--- src/rtl/lcd_pkg.sv ---
`default_nettype none
// ----------------------------------------------------------------------------
// lcd_pkg : font geometry, panel defaults and one-hot sequencer states
// Rev 1.0
// ----------------------------------------------------------------------------
package lcd_pkg;

  localparam int FONT_W0    = 6;
  localparam int FONT_H0    = 12;
  localparam int FONT_W1    = 8;
  localparam int FONT_H1    = 16;
  localparam int LCD_W_DFLT = 240;
  localparam int LCD_H_DFLT = 320;

  localparam logic [6:0] ASCII_LF = 7'h0A;

  typedef enum logic [7:0] {
    ST_IDLE      = 8'b0000_0001,
    ST_FETCH     = 8'b0000_0010,
    ST_WAIT_Q    = 8'b0000_0100,
    ST_PLACE     = 8'b0000_1000,
    ST_ISSUE     = 8'b0001_0000,
    ST_WAIT_DONE = 8'b0010_0000,
    ST_NEXT      = 8'b0100_0000,
    ST_DONE      = 8'b1000_0000
  } str_state_t;

  // Once y is already below the panel it stops growing, so runs of newlines cannot wrap 10 bits.
  function automatic logic [9:0] line_down(input logic [9:0] y, input logic [4:0] h,
                                           input logic [9:0] lim);
    return (y > lim) ? y : y + {5'd0, h};
  endfunction

endpackage
`default_nettype wire

--- src/rtl/lcd_show_string.sv ---
`default_nettype none
// ----------------------------------------------------------------------------
// lcd_show_string : walks an external ASCII buffer and issues one glyph request
//                   per printable character, handling wrap, newline and bottom edge
// Rev 1.0
// ----------------------------------------------------------------------------
module lcd_show_string
  import lcd_pkg::*;
#(
  parameter int LCD_W = LCD_W_DFLT,
  parameter int LCD_H = LCD_H_DFLT,
  parameter int LEN_W = 6
) (
  input  logic             sys_clk,
  input  logic             sys_rst,
  input  logic             str_start,
  input  logic [LEN_W-1:0] str_len,
  input  logic [8:0]       str_x,
  input  logic [8:0]       str_y,
  input  logic             str_size,
  output logic [LEN_W-1:0] buf_addr,
  input  logic [6:0]       buf_data,
  output logic             show_char_flag,
  output logic [6:0]       ascii_num,
  output logic [8:0]       char_x,
  output logic [8:0]       char_y,
  output logic             en_size,
  input  logic             show_char_done,
  output logic             busy,
  output logic             str_done,
  output logic             str_ovf
);

  localparam logic [9:0] c_LCD_W = 10'(LCD_W);
  localparam logic [9:0] c_LCD_H = 10'(LCD_H);

  str_state_t       r_state, w_state_nxt;
  logic [LEN_W-1:0] r_len, r_idx;
  logic [8:0]       r_org_x;
  logic [9:0]       r_cur_x, r_cur_y;
  logic [6:0]       r_ascii;
  logic             r_size, r_ovf, r_wrapped;
  logic [4:0]       w_gw, w_gh;
  logic [9:0]       w_x_end, w_y_end, w_y_nl;
  logic             w_x_fail, w_y_fail, w_is_lf, w_last;

  always_comb begin
    w_gw = r_size ? 5'(FONT_W1) : 5'(FONT_W0);
    w_gh = r_size ? 5'(FONT_H1) : 5'(FONT_H0);
  end

  assign w_x_end  = r_cur_x + {5'd0, w_gw};
  assign w_y_end  = r_cur_y + {5'd0, w_gh};
  assign w_x_fail = w_x_end > c_LCD_W;
  assign w_y_fail = w_y_end > c_LCD_H;
  assign w_y_nl   = line_down(r_cur_y, w_gh, c_LCD_H);
  assign w_is_lf  = (r_ascii == ASCII_LF);
  assign w_last   = ((r_idx + LEN_W'(1)) == r_len);

  always_ff @(posedge sys_clk or posedge sys_rst) begin
    if (sys_rst) r_state <= ST_IDLE;
    else         r_state <= w_state_nxt;
  end

  always_comb begin
    w_state_nxt = r_state;
    case (r_state)
      ST_IDLE:      if (str_start) w_state_nxt = (str_len == '0) ? ST_DONE : ST_FETCH;
      ST_FETCH:     w_state_nxt = ST_WAIT_Q;
      ST_WAIT_Q:    w_state_nxt = ST_PLACE;
      ST_PLACE: begin
        if (w_is_lf)       w_state_nxt = ST_NEXT;
        else if (w_x_fail) w_state_nxt = r_wrapped ? ST_DONE : ST_PLACE;
        else if (w_y_fail) w_state_nxt = ST_DONE;
        else               w_state_nxt = ST_ISSUE;
      end
      ST_ISSUE:     w_state_nxt = ST_WAIT_DONE;
      ST_WAIT_DONE: if (show_char_done) w_state_nxt = ST_NEXT;
      ST_NEXT:      w_state_nxt = w_last ? ST_DONE : ST_FETCH;
      ST_DONE:      w_state_nxt = ST_IDLE;
      default:      w_state_nxt = ST_IDLE;
    endcase
  end

  always_comb begin
    show_char_flag = 1'b0;
    str_done       = 1'b0;
    busy           = 1'b1;
    case (r_state)
      ST_IDLE:  busy           = 1'b0;
      ST_ISSUE: show_char_flag = 1'b1;
      ST_DONE:  str_done       = 1'b1;
      default:  ;
    endcase
  end

  // r_wrapped marks that this glyph already wrapped once; a second x failure means str_x itself cannot fit.
  always_ff @(posedge sys_clk or posedge sys_rst) begin
    if (sys_rst) begin
      r_len     <= '0;
      r_idx     <= '0;
      r_org_x   <= '0;
      r_cur_x   <= '0;
      r_cur_y   <= '0;
      r_ascii   <= '0;
      r_size    <= 1'b0;
      r_ovf     <= 1'b0;
      r_wrapped <= 1'b0;
    end else begin
      case (r_state)
        ST_IDLE: if (str_start) begin
          r_len     <= str_len;
          r_idx     <= '0;
          r_org_x   <= str_x;
          r_cur_x   <= {1'b0, str_x};
          r_cur_y   <= {1'b0, str_y};
          r_size    <= str_size;
          r_ovf     <= 1'b0;
          r_wrapped <= 1'b0;
        end
        ST_FETCH:  r_wrapped <= 1'b0;
        ST_WAIT_Q: r_ascii   <= buf_data;
        ST_PLACE: begin
          if (w_is_lf) begin
            r_cur_x <= {1'b0, r_org_x};
            r_cur_y <= w_y_nl;
          end else if (w_x_fail) begin
            if (r_wrapped) begin
              r_ovf <= 1'b1;
            end else begin
              r_cur_x   <= {1'b0, r_org_x};
              r_cur_y   <= w_y_nl;
              r_wrapped <= 1'b1;
            end
          end else if (w_y_fail) begin
            r_ovf <= 1'b1;
          end
        end
        ST_WAIT_DONE: if (show_char_done) r_cur_x <= w_x_end;
        ST_NEXT:      r_idx <= r_idx + LEN_W'(1);
        default: ;
      endcase
    end
  end

  assign buf_addr  = r_idx;
  assign ascii_num = r_ascii;
  assign char_x    = r_cur_x[8:0];
  assign char_y    = r_cur_y[8:0];
  assign en_size   = r_size;
  assign str_ovf   = r_ovf;

endmodule
`default_nettype wire
--- config.mk ---
export PLATFORM = asap7
export DESIGN_NAME = lcd_show_string
export DESIGN_NICKNAME = d
export VERILOG_FILES = /design/src/rtl/lcd_pkg.sv /design/src/rtl/lcd_show_string.sv
export SDC_FILE = /design/constraint.sdc
export NUM_CORES = 1
export LEC_CHECK = 0
export ABC_CLOCK_PERIOD_IN_PS = 520
export BUFFER_PORTS_ARGS = -buffer_cell BUFx2_ASAP7_75t_R
export CAP_MARGIN = 20
export CORE_MARGIN = 1
export CORE_UTILIZATION = 29
export CORNER = TC
export DETAILED_ROUTE_END_ITERATION = 7
export GPL_TIMING_DRIVEN = 1
export MAX_ROUTING_LAYER = M5
export PLACE_DENSITY = 0.51
export SYNTH_ARGS = -nofsm -noshare
export SYNTH_HDL_FRONTEND = slang
export SYNTH_SLANG_ARGS = --single-unit
--- constraint.sdc ---
# times in ps, capacitances in fF
create_clock -name sys_clk -period 520 [get_ports sys_clk]
set_input_delay 52 -clock sys_clk [delete_from_list [all_inputs] [get_ports sys_clk]]
set_output_delay 52 -clock sys_clk [all_outputs]
set_load 1 [all_outputs]
==> reports/metrics.yaml, run 1 <==
ir_drop_mv: 1.70
synthDistinctLibCells: 40
cap_viol_max_count: 0
grt.overflow.total: 0
syn_area_per_cell_um2: 0.133
tightest_slew_ps: 148
cts_sinks: 59
crit_required_ps: 468
worstSetupPathType: "reg2out"
finalHoldViolCount: 0
min_delay_path_depth: 2
synth_area_um2: 55.7
dp_cells: 613
finalSetupViolCount: 0
cts_buffer_depth: 2
viasPerCell: 6.61
fillers: 939
crit_chain: "AND4x1 > AND5x1 > BUFx3 > INVx1 > BUFx2"
yosysSeqAreaShare_pct: 40.2
dp_hpwl_um: 931
port_buffers: 71
drive_gt1_share_pct: 31.8
ys_seq_elements: 59
drtIter0Drc: 81
max_slew_margin_pct: 53.9
tns_ps: 0
utilization_pct: 33.9
synth_warnings: 1
min_from: "buf_data[1]"
r2r_start: "r_state[7]"
final_common_cell: "BUFx2"
num_rows: 51
wl_m2_um: 523
syn_to_final_growth_pct: 16.0
grt_max_degree: 33
slowest_stage: "DFFASRHQNx1"
insertedDiodeCount: 0
crit_fanout: 13
fin_cells: 627
timing.final.ws_setup_ps: 94.4
ys_async_sr_fraction_pct: 100
drcViolationCount: 0
r2r_slack_ps: 120
fin_total_pwr_mw: 0.729
synthCells: 420
core_um2: 190
clk_pin_slew_ps: 20
finalClockSkew_ps: 4.00
die_w_um: 15.9
io_pins: 72
leakage_nw: 42.4
htree_levels: 3
min_to: "ascii_num[1]"
dp_slack_ps: 131
num_vias: 4142
period_share_pct: 81.9
drt-wirelength-per-cell_um: 2.01
status: "complete, no violations"
gp_congestion: 0.593
placed_area_um2: 63.3
r2r-end: "r_cur_x[8]"
power_density_nw_per_um2: 11300
layout_common_cells: "76 x BUFx2, 64 x INVx1, 59 x DFFASRHQNx1, 59 x TIEHIx1, 47 x AO21x1"
cts_setup_buffers: 0
initial_core_util_pct: 29.2
hold_buffers: 0
wl_mm: 1.26
wl_m3_um: 582
cp.arrival_ps: 374
final_area_um2: 64.6
rsz0062_at_grt: "no"
synth_ff_type: "DFFASRHQNx1"
first_global_vias: 3967
clk_latency_ps: 62
first_pass_iters: 3
slew_viol_final: 0
cts_tree: "built"
period_needed_ps: 426
ant_nets: 0
die-area_um2: 251
hold_slack_ps: 11.0
grt_pass1_wl_mm: 1.96
cts_made_buffers: 9
nets: 558
m4_length_um: 103
max_freq_ghz: 2.35
min_path_type: "in2reg"
slowest_delay_ps: 86
fp.dieH_um: 15.9
cp-start-kind: "register"
worst_r2r_path_depth: 6
ctsResizeCount: 0
worstSetupEndpointType: "output pin"
grtUsageTotal_pct: 8.13
cts-root-buf: "BUFx4"
[layout make-up]
cell class                      count  area (um2)  share of cell area (%)
Timing Repair Buffer               74        5.44                    8.42
Tap cell                          102        2.97                    4.61
Sequential cell                    59        22.4                    34.6
Clock buffer                       14        1.28                    1.99
Tie cell                           59        2.58                    4.00
Multi-Input combinational cell    254        27.1                    41.9
Inverter                           65        2.86                    4.43
[cells in the mapped netlist (2+ instances only)]
| cell | instances | area, um2 |
|---|---|---|
| INVx1 | 65 | 2.84 |
| OAI21x1 | 12 | 1.40 |
| XNOR2x2 | 7 | 1.12 |
| AO22x2 | 2 | 0.292 |
| OR2x2 | 6 | 0.525 |
| AND4x1 | 7 | 0.714 |
| AOI21x1 | 7 | 0.816 |
| OA211x2 | 3 | 0.350 |
| AND3x1 | 14 | 1.22 |
| NAND2x1 | 31 | 2.71 |
| AOI22x1 | 2 | 0.292 |
| AND2x2 | 8 | 0.700 |
| AO31x2 | 3 | 0.700 |
| AND5x2 | 2 | 0.583 |
| NAND3x1 | 2 | 0.321 |
| OR4x1 | 7 | 0.714 |
| AO32x1 | 2 | 0.233 |
| DFFASRHQNx1 | 59 | 22.4 |
| AO221x1 | 3 | 0.437 |
| OR3x1 | 12 | 1.05 |
| AO22x1 | 9 | 1.18 |
| BUFx3 | 2 | 0.175 |
| AND5x1 | 6 | 0.700 |
| BUFx2 | 36 | 2.62 |
| OA21x2 | 39 | 3.98 |
| XOR2x2 | 4 | 0.642 |
| OR5x1 | 4 | 0.467 |
| AO33x2 | 2 | 0.292 |
| AO21x1 | 47 | 4.11 |
| NOR2x1 | 7 | 0.612 |
[power breakdown]
part / switching [mW] / internal (mW)
clock: 0.0464 / 0.0404
sequential: 0.0620 / 0.198
combinational: 0.178 / 0.204
total: 0.287 / 0.442
[worst max path at each step]
stage | start | end | slack, ps | depth (start not counted)
finish | r_state[7] | busy | 94 | 5
global route | r_state[7] | busy | 82 | 5
CTS | r_state[7] | busy | 93 | 5
detailed placement | r_state[7] | r_cur_x[7] | 131 | 6
global placement | r_state[7] | r_cur_x[6] | 134 | 6
floorplan | r_cur_x[7] | r_cur_y[2] | 192 | 8
[critical path, delay by kind of cell (launching register included)]
family / cells / cell delay [ps]
flip-flops: 1 / 86
AND/OR/NAND/NOR: 2 / 129
buffers and inverters: 3 / 95
[registers in the layout, summed over array words and instances, names as in the netlist]
name and flops:
r_cur_x 10, r_org_x 9, r_state 8, ascii_num 7
str_ovf 1, r_len 6, buf_addr 6, r_cur_y 10
en_size 1, r_wrapped 1
[logic make-up after synthesis]
logic type / share of synthesized area, %
AOI/OAI and AO/OA: 26.1
xor gates and xnor gates: 3.48
buffers and inverters: 11.1
DFF: 40.2
other: 0.0786
and+or+nand+nor: 19.1
[per-layer routing]
metal / up-vias / global-route usage [%] / share of wire [%]
M2: 2343 / 14.1 / 42
M6: 0 / - / 0
M3: 184 / 11.8 / 46
M7: - / - / 0
M5: 0 / 2.30 / 3.8
M1: 1563 / - / -
M4: 52 / 2.56 / 8.2
No activity file was read; power rests on OpenSTA's default activity.
==> inputs of run 2 (changes only) <==
Settings changed: ABC_CLOCK_PERIOD_IN_PS 520 to 410.
Clock period 520 ps to 410 ps, I/O delays scaled along.
==> run 2 against run 1 <==
Net effect:
- register-to-register slack worse by 74 ps
- sequential share of layout area is 1.7 points lower
- critical path depth stayed put
- via count is 2.3% higher
- final cell count is 5.7% higher
- clock skew is 0.36 ps lower
- hold slack worse by 6.0 ps
- non-clock buffer count is 34 higher
- core utilization is 1.7 points higher
- global-route usage is 0.31 points higher
- design area is 5.1% higher
- largest cell class unchanged
- clock-buffer cell count is 2 higher
==> reports/metrics.yaml, run 2 (same netlist as run 1, synthesis figures left out) <==
status: "complete, no violations"
wl_mm: 1.29
final_common_cell: "BUFx2"
leakage_nw: 46.5
hold_slack_ps: 4.99
tns_ps: 0
layout_common_cells: "100 x BUFx2, 64 x INVx1, 59 x DFFASRHQNx1, 59 x TIEHIx1, 47 x AO21x1"
rsz0062_at_grt: "no"
drive_gt1_share_pct: 36.2
period_needed_ps: 379
fillers: 967
worst_r2r_path_depth: 6
dp_cells: 621
num_rows: 51
min_delay_path_depth: 2
htree_levels: 3
final_area_um2: 67.8
r2r_slack_ps: 47
cts_setup_buffers: 0
ant_nets: 0
slew_viol_final: 0
cts_tree: "built"
utilization_pct: 35.6
nets: 592
clk_pin_slew_ps: 20
num_vias: 4238
insertedDiodeCount: 0
cts_sinks: 59
die-area_um2: 251
port_buffers: 71
finalHoldViolCount: 0
grt.overflow.total: 0
tightest_slew_ps: 142
ctsResizeCount: 0
syn_to_final_growth_pct: 21.9
finalSetupViolCount: 0
placed_area_um2: 64.0
crit_fanout: 11
grtUsageTotal_pct: 8.44
dp_hpwl_um: 960
die_w_um: 15.9
drt-wirelength-per-cell_um: 1.94
ir_drop_mv: 2.31
viasPerCell: 6.39
worstSetupPathType: "reg2out"
min_to: "r_org_x[0]"
fp.dieH_um: 15.9
multi_input_area_um2: 27.1
min_from: "str_x[0]"
initial_core_util_pct: 29.2
fin_cells: 663
cts_made_buffers: 9
period_share_pct: 92.5
cts-root-buf: "BUFx4"
grt_max_degree: 41
drtIter0Drc: 101
power_density_nw_per_um2: 14300
max_freq_ghz: 2.64
core_um2: 190
min_path_type: "in2reg"
cap_viol_max_count: 0
r2r-end: "r_cur_x[7]"
finalClockSkew_ps: 3.64
first_global_vias: 4054
cp-start-kind: "register"
ff_latch_area_um2: 22.4
drcViolationCount: 0
max_slew_margin_pct: 55.7
grt_pass1_wl_mm: 2.02
first_pass_iters: 4
gp_congestion: 0.593
crit_required_ps: 369
top_regs: "r_cur_x: 10 flops, r_cur_y: 10 flops, r_org_x: 9 flops"
cp.arrival_ps: 338
cts_buffer_depth: 2
worstSetupEndpointType: "output pin"
clk_latency_ps: 62
io_pins: 72
r2r_start: "r_state[1]"
## run 2: cell count changes in the layout (fill, tap and decap cells not counted)
cell,change
BUFx2,+24
BUFx3,+7
BUFx10,+2
BUFx8,+2
BUFx6f,+1
## run 2: area by class of cell
cell class	instances	area share, %
Multi-Input combinational cell	254	39.9
Sequential cell	59	33.0
Timing Repair Buffer	108	11.9
Tap cell	102	4.38
Inverter	65	4.21
Tie cell	59	3.80
Clock buffer	16	2.79
## run 2: critical path: stages (launching register included)
cell and delay (ps):
DFFASRHQNx1 82, AND4x1 51, AND5x1 56, BUFx3 36, INVx1 22, BUFx2 25
## run 2: per-stage QoR
stage	setup slack, ps	power (mW)
after floorplan	82.4	0.763
final	30.7	0.973
after detailed placement	56.3	0.832
after global routing	16.2	1.02
after global placement	61.9	0.829
after CTS	28.1	0.980
## run 2: repair_timing
item,CTS,global route
setup endpoints to repair,0,0
hold buffers,23,3
hold endpoints to repair,41,3
## run 2: metal layers
metal	track usage, %	wire [um]
M2	14.7	539
M3	12.3	600
M4	2.45	100
M5	2.46	48
M6	-	0
M7	-	0
## run 2: power breakdown
part	total (mW)	switching, mW	internal (mW)
logic	0.506	0.237	0.269
registers	0.323	0.0711	0.251
clock network	0.145	0.0622	0.0828
## run 2: worst max path at each step
stage / startpoint / to / depth (start not counted)
2_1_floorplan: r_cur_x[7] / r_cur_y[2] / 8
3_3_place_gp: r_state[1] / r_cur_x[6] / 6
3_5_place_dp: r_state[1] / r_cur_x[1] / 6
4_1_cts: r_state[1] / busy / 5
5_1_grt: r_state[1] / busy / 5
6_report: r_state[1] / busy / 5
==> inputs of run 3 (changes only) <==
==> constraint.sdc (replaced) <==
# times in ps, capacitances in fF
create_clock -name sys_clk -period 410 [get_ports sys_clk]
set_input_delay 20.5 -clock sys_clk [delete_from_list [all_inputs] [get_ports sys_clk]]
set_output_delay 20.5 -clock sys_clk [all_outputs]
set_load 1 [all_outputs]
==> run 3 against run 2 <==
Net effect:
- register-to-register slack lost 11 ps
- wire length increased by 2.5%
- core utilization up 1.2 points
- critical endpoint is now r_cur_x[4]
- largest cell class unchanged
- largest power group unchanged
==> reports/metrics.yaml, run 3 (same netlist as run 1, synthesis figures left out) <==
initial_core_util_pct: 29.2
die-area_um2: 251
min_delay_path_depth: 4
io_pins: 72
htree_levels: 3
fin_cells: 697
cp.arrival_ps: 419
drive_gt1_share_pct: 39.8
clk_latency_ps: 64
r2r_slack_ps: 36
cp-start-kind: "register"
fin_total_pwr_mw: 0.972
slowest_delay_ps: 86
dp_hpwl_um: 955
wl_mm: 1.32
worst_r2r_path_depth: 6
cap_viol_max_count: 0
grt_pass1_wl_mm: 2.10
dp_slack_ps: 46.7
timing.final.ws_setup_ps: 36.0
cts-root-buf: "BUFx4"
core_um2: 190
grt.overflow.total: 0
drtIter0Drc: 97
tns_ps: 0
gp_congestion: 0.595
max_freq_ghz: 2.67
fillers: 966
viasPerCell: 6.32
insertedDiodeCount: 0
port_buffers: 71
finalSetupViolCount: 0
worstSetupPathType: "reg2reg"
num_rows: 51
max_slew_margin_pct: 55.5
first_global_vias: 4250
drcViolationCount: 0
crit_required_ps: 455
num_vias: 4405
layout_common_cells: "133 x BUFx2, 64 x INVx1, 59 x DFFASRHQNx1, 59 x TIEHIx1, 47 x AO21x1"
cts_setup_buffers: 0
syn_to_final_growth_pct: 26.0
finalClockSkew_ps: 4.58
dp_cells: 620
clk_pin_slew_ps: 22
cts_buffer_depth: 2
nets: 626
min_to: "r_state[5]"
top_regs: "r_cur_x: 10 flops, r_cur_y: 10 flops, r_org_x: 9 flops"
grt_max_degree: 35
min_path_type: "in2reg"
status: "complete, no violations"
ant_nets: 0
cts_sinks: 59
finalHoldViolCount: 0
ir_drop_mv: 2.37
cp_common_cell: "NAND2x1"
cts_made_buffers: 9
slew_viol_final: 0
die_w_um: 15.9
tightest_slew_ps: 142
r2r-end: "r_cur_x[4]"
drt-wirelength-per-cell_um: 1.89
rsz0062_at_grt: "no"
leakage_nw: 48.5
min_from: "show_char_done"
grtUsageTotal_pct: 8.67
crit_chain: "AND4x1 > AND5x2 > NAND2x1 > OR2x2 > NAND2x1 > OA21x2"
ctsResizeCount: 0
power_density_nw_per_um2: 13900
period_needed_ps: 374
r2r_start: "r_state[2]"
crit_fanout: 16
fp.dieH_um: 15.9
slowest_stage: "DFFASRHQNx1"
worstSetupEndpointType: "register"
cts_tree: "built"
period_share_pct: 91.2
final_common_cell: "BUFx2"
first_pass_iters: 4
[run 3: changes by cell type in the layout (fill, tap and decap cells not counted), sizes merged]
cell  before  now
BUF      124  155
INV       65   68
[run 3: how the worst max path moves through the flow]
stage	endpoint	startpoint	slack (ps)
2_1_floorplan	r_cur_y[2]	r_cur_x[7]	82
3_5_place_dp	r_cur_x[8]	r_state[2]	47
4_1_cts	r_cur_x[4]	r_state[2]	40
5_1_grt	r_cur_x[4]	r_state[2]	24
3_3_place_gp	r_cur_x[6]	r_state[2]	52
6_report	r_cur_x[4]	r_state[2]	36
[run 3: area by class of cell]
cell class	instances	area [um2]	share of cell area, %
multi-input combinational	254	27.1	38.6
tap	102	2.97	4.24
clock inverter	3	0.219	0.312
sequential	59	22.4	31.9
tie	59	2.58	3.68
timing repair buffer	142	10.5	15.0
inverter	65	2.86	4.07
clock buffer	13	1.57	2.24
[run 3: metal layers]
| metal | global-route usage (%) | vias to the layer above | wire, um |
|---|---|---|---|
| M7 | - | - | 0 |
| M6 | - | 0 | 0 |
| M5 | 2.00 | 0 | 42 |
| M4 | 2.46 | 51 | 93 |
| M3 | 13.2 | 168 | 639 |
| M2 | 14.9 | 2486 | 544 |
| M1 | - | 1700 | - |
[run 3: critical path, delay by kind of cell, from the launching register on]
family,cells,cell delay (ps)
AOI/OAI and AO/OA,1,35
and+or+nand+nor,5,229
DFF,1,86
[run 3: stage by stage]
stage,util [%],hold slack [ps],instance area [um2]
final,36.8,5.27,70.1
after global routing,36.8,3.12,70.1
after CTS,36.8,3.49,70.1
after detailed placement,33.6,47.7,63.9
after global placement,33.6,47.7,63.9
after floorplan,-,27.2,58.2
[run 3: what timing repair did]
item                                    in CTS  in global routing
hold buffers                                61                  0
endpoints found under the setup margin       0                  0
endpoints found under the hold margin       62                  0
[run 3: power by group]
part           switching (mW)  internal [mW]
registers              0.0729          0.251
logic                   0.237          0.272
clock network          0.0666         0.0729
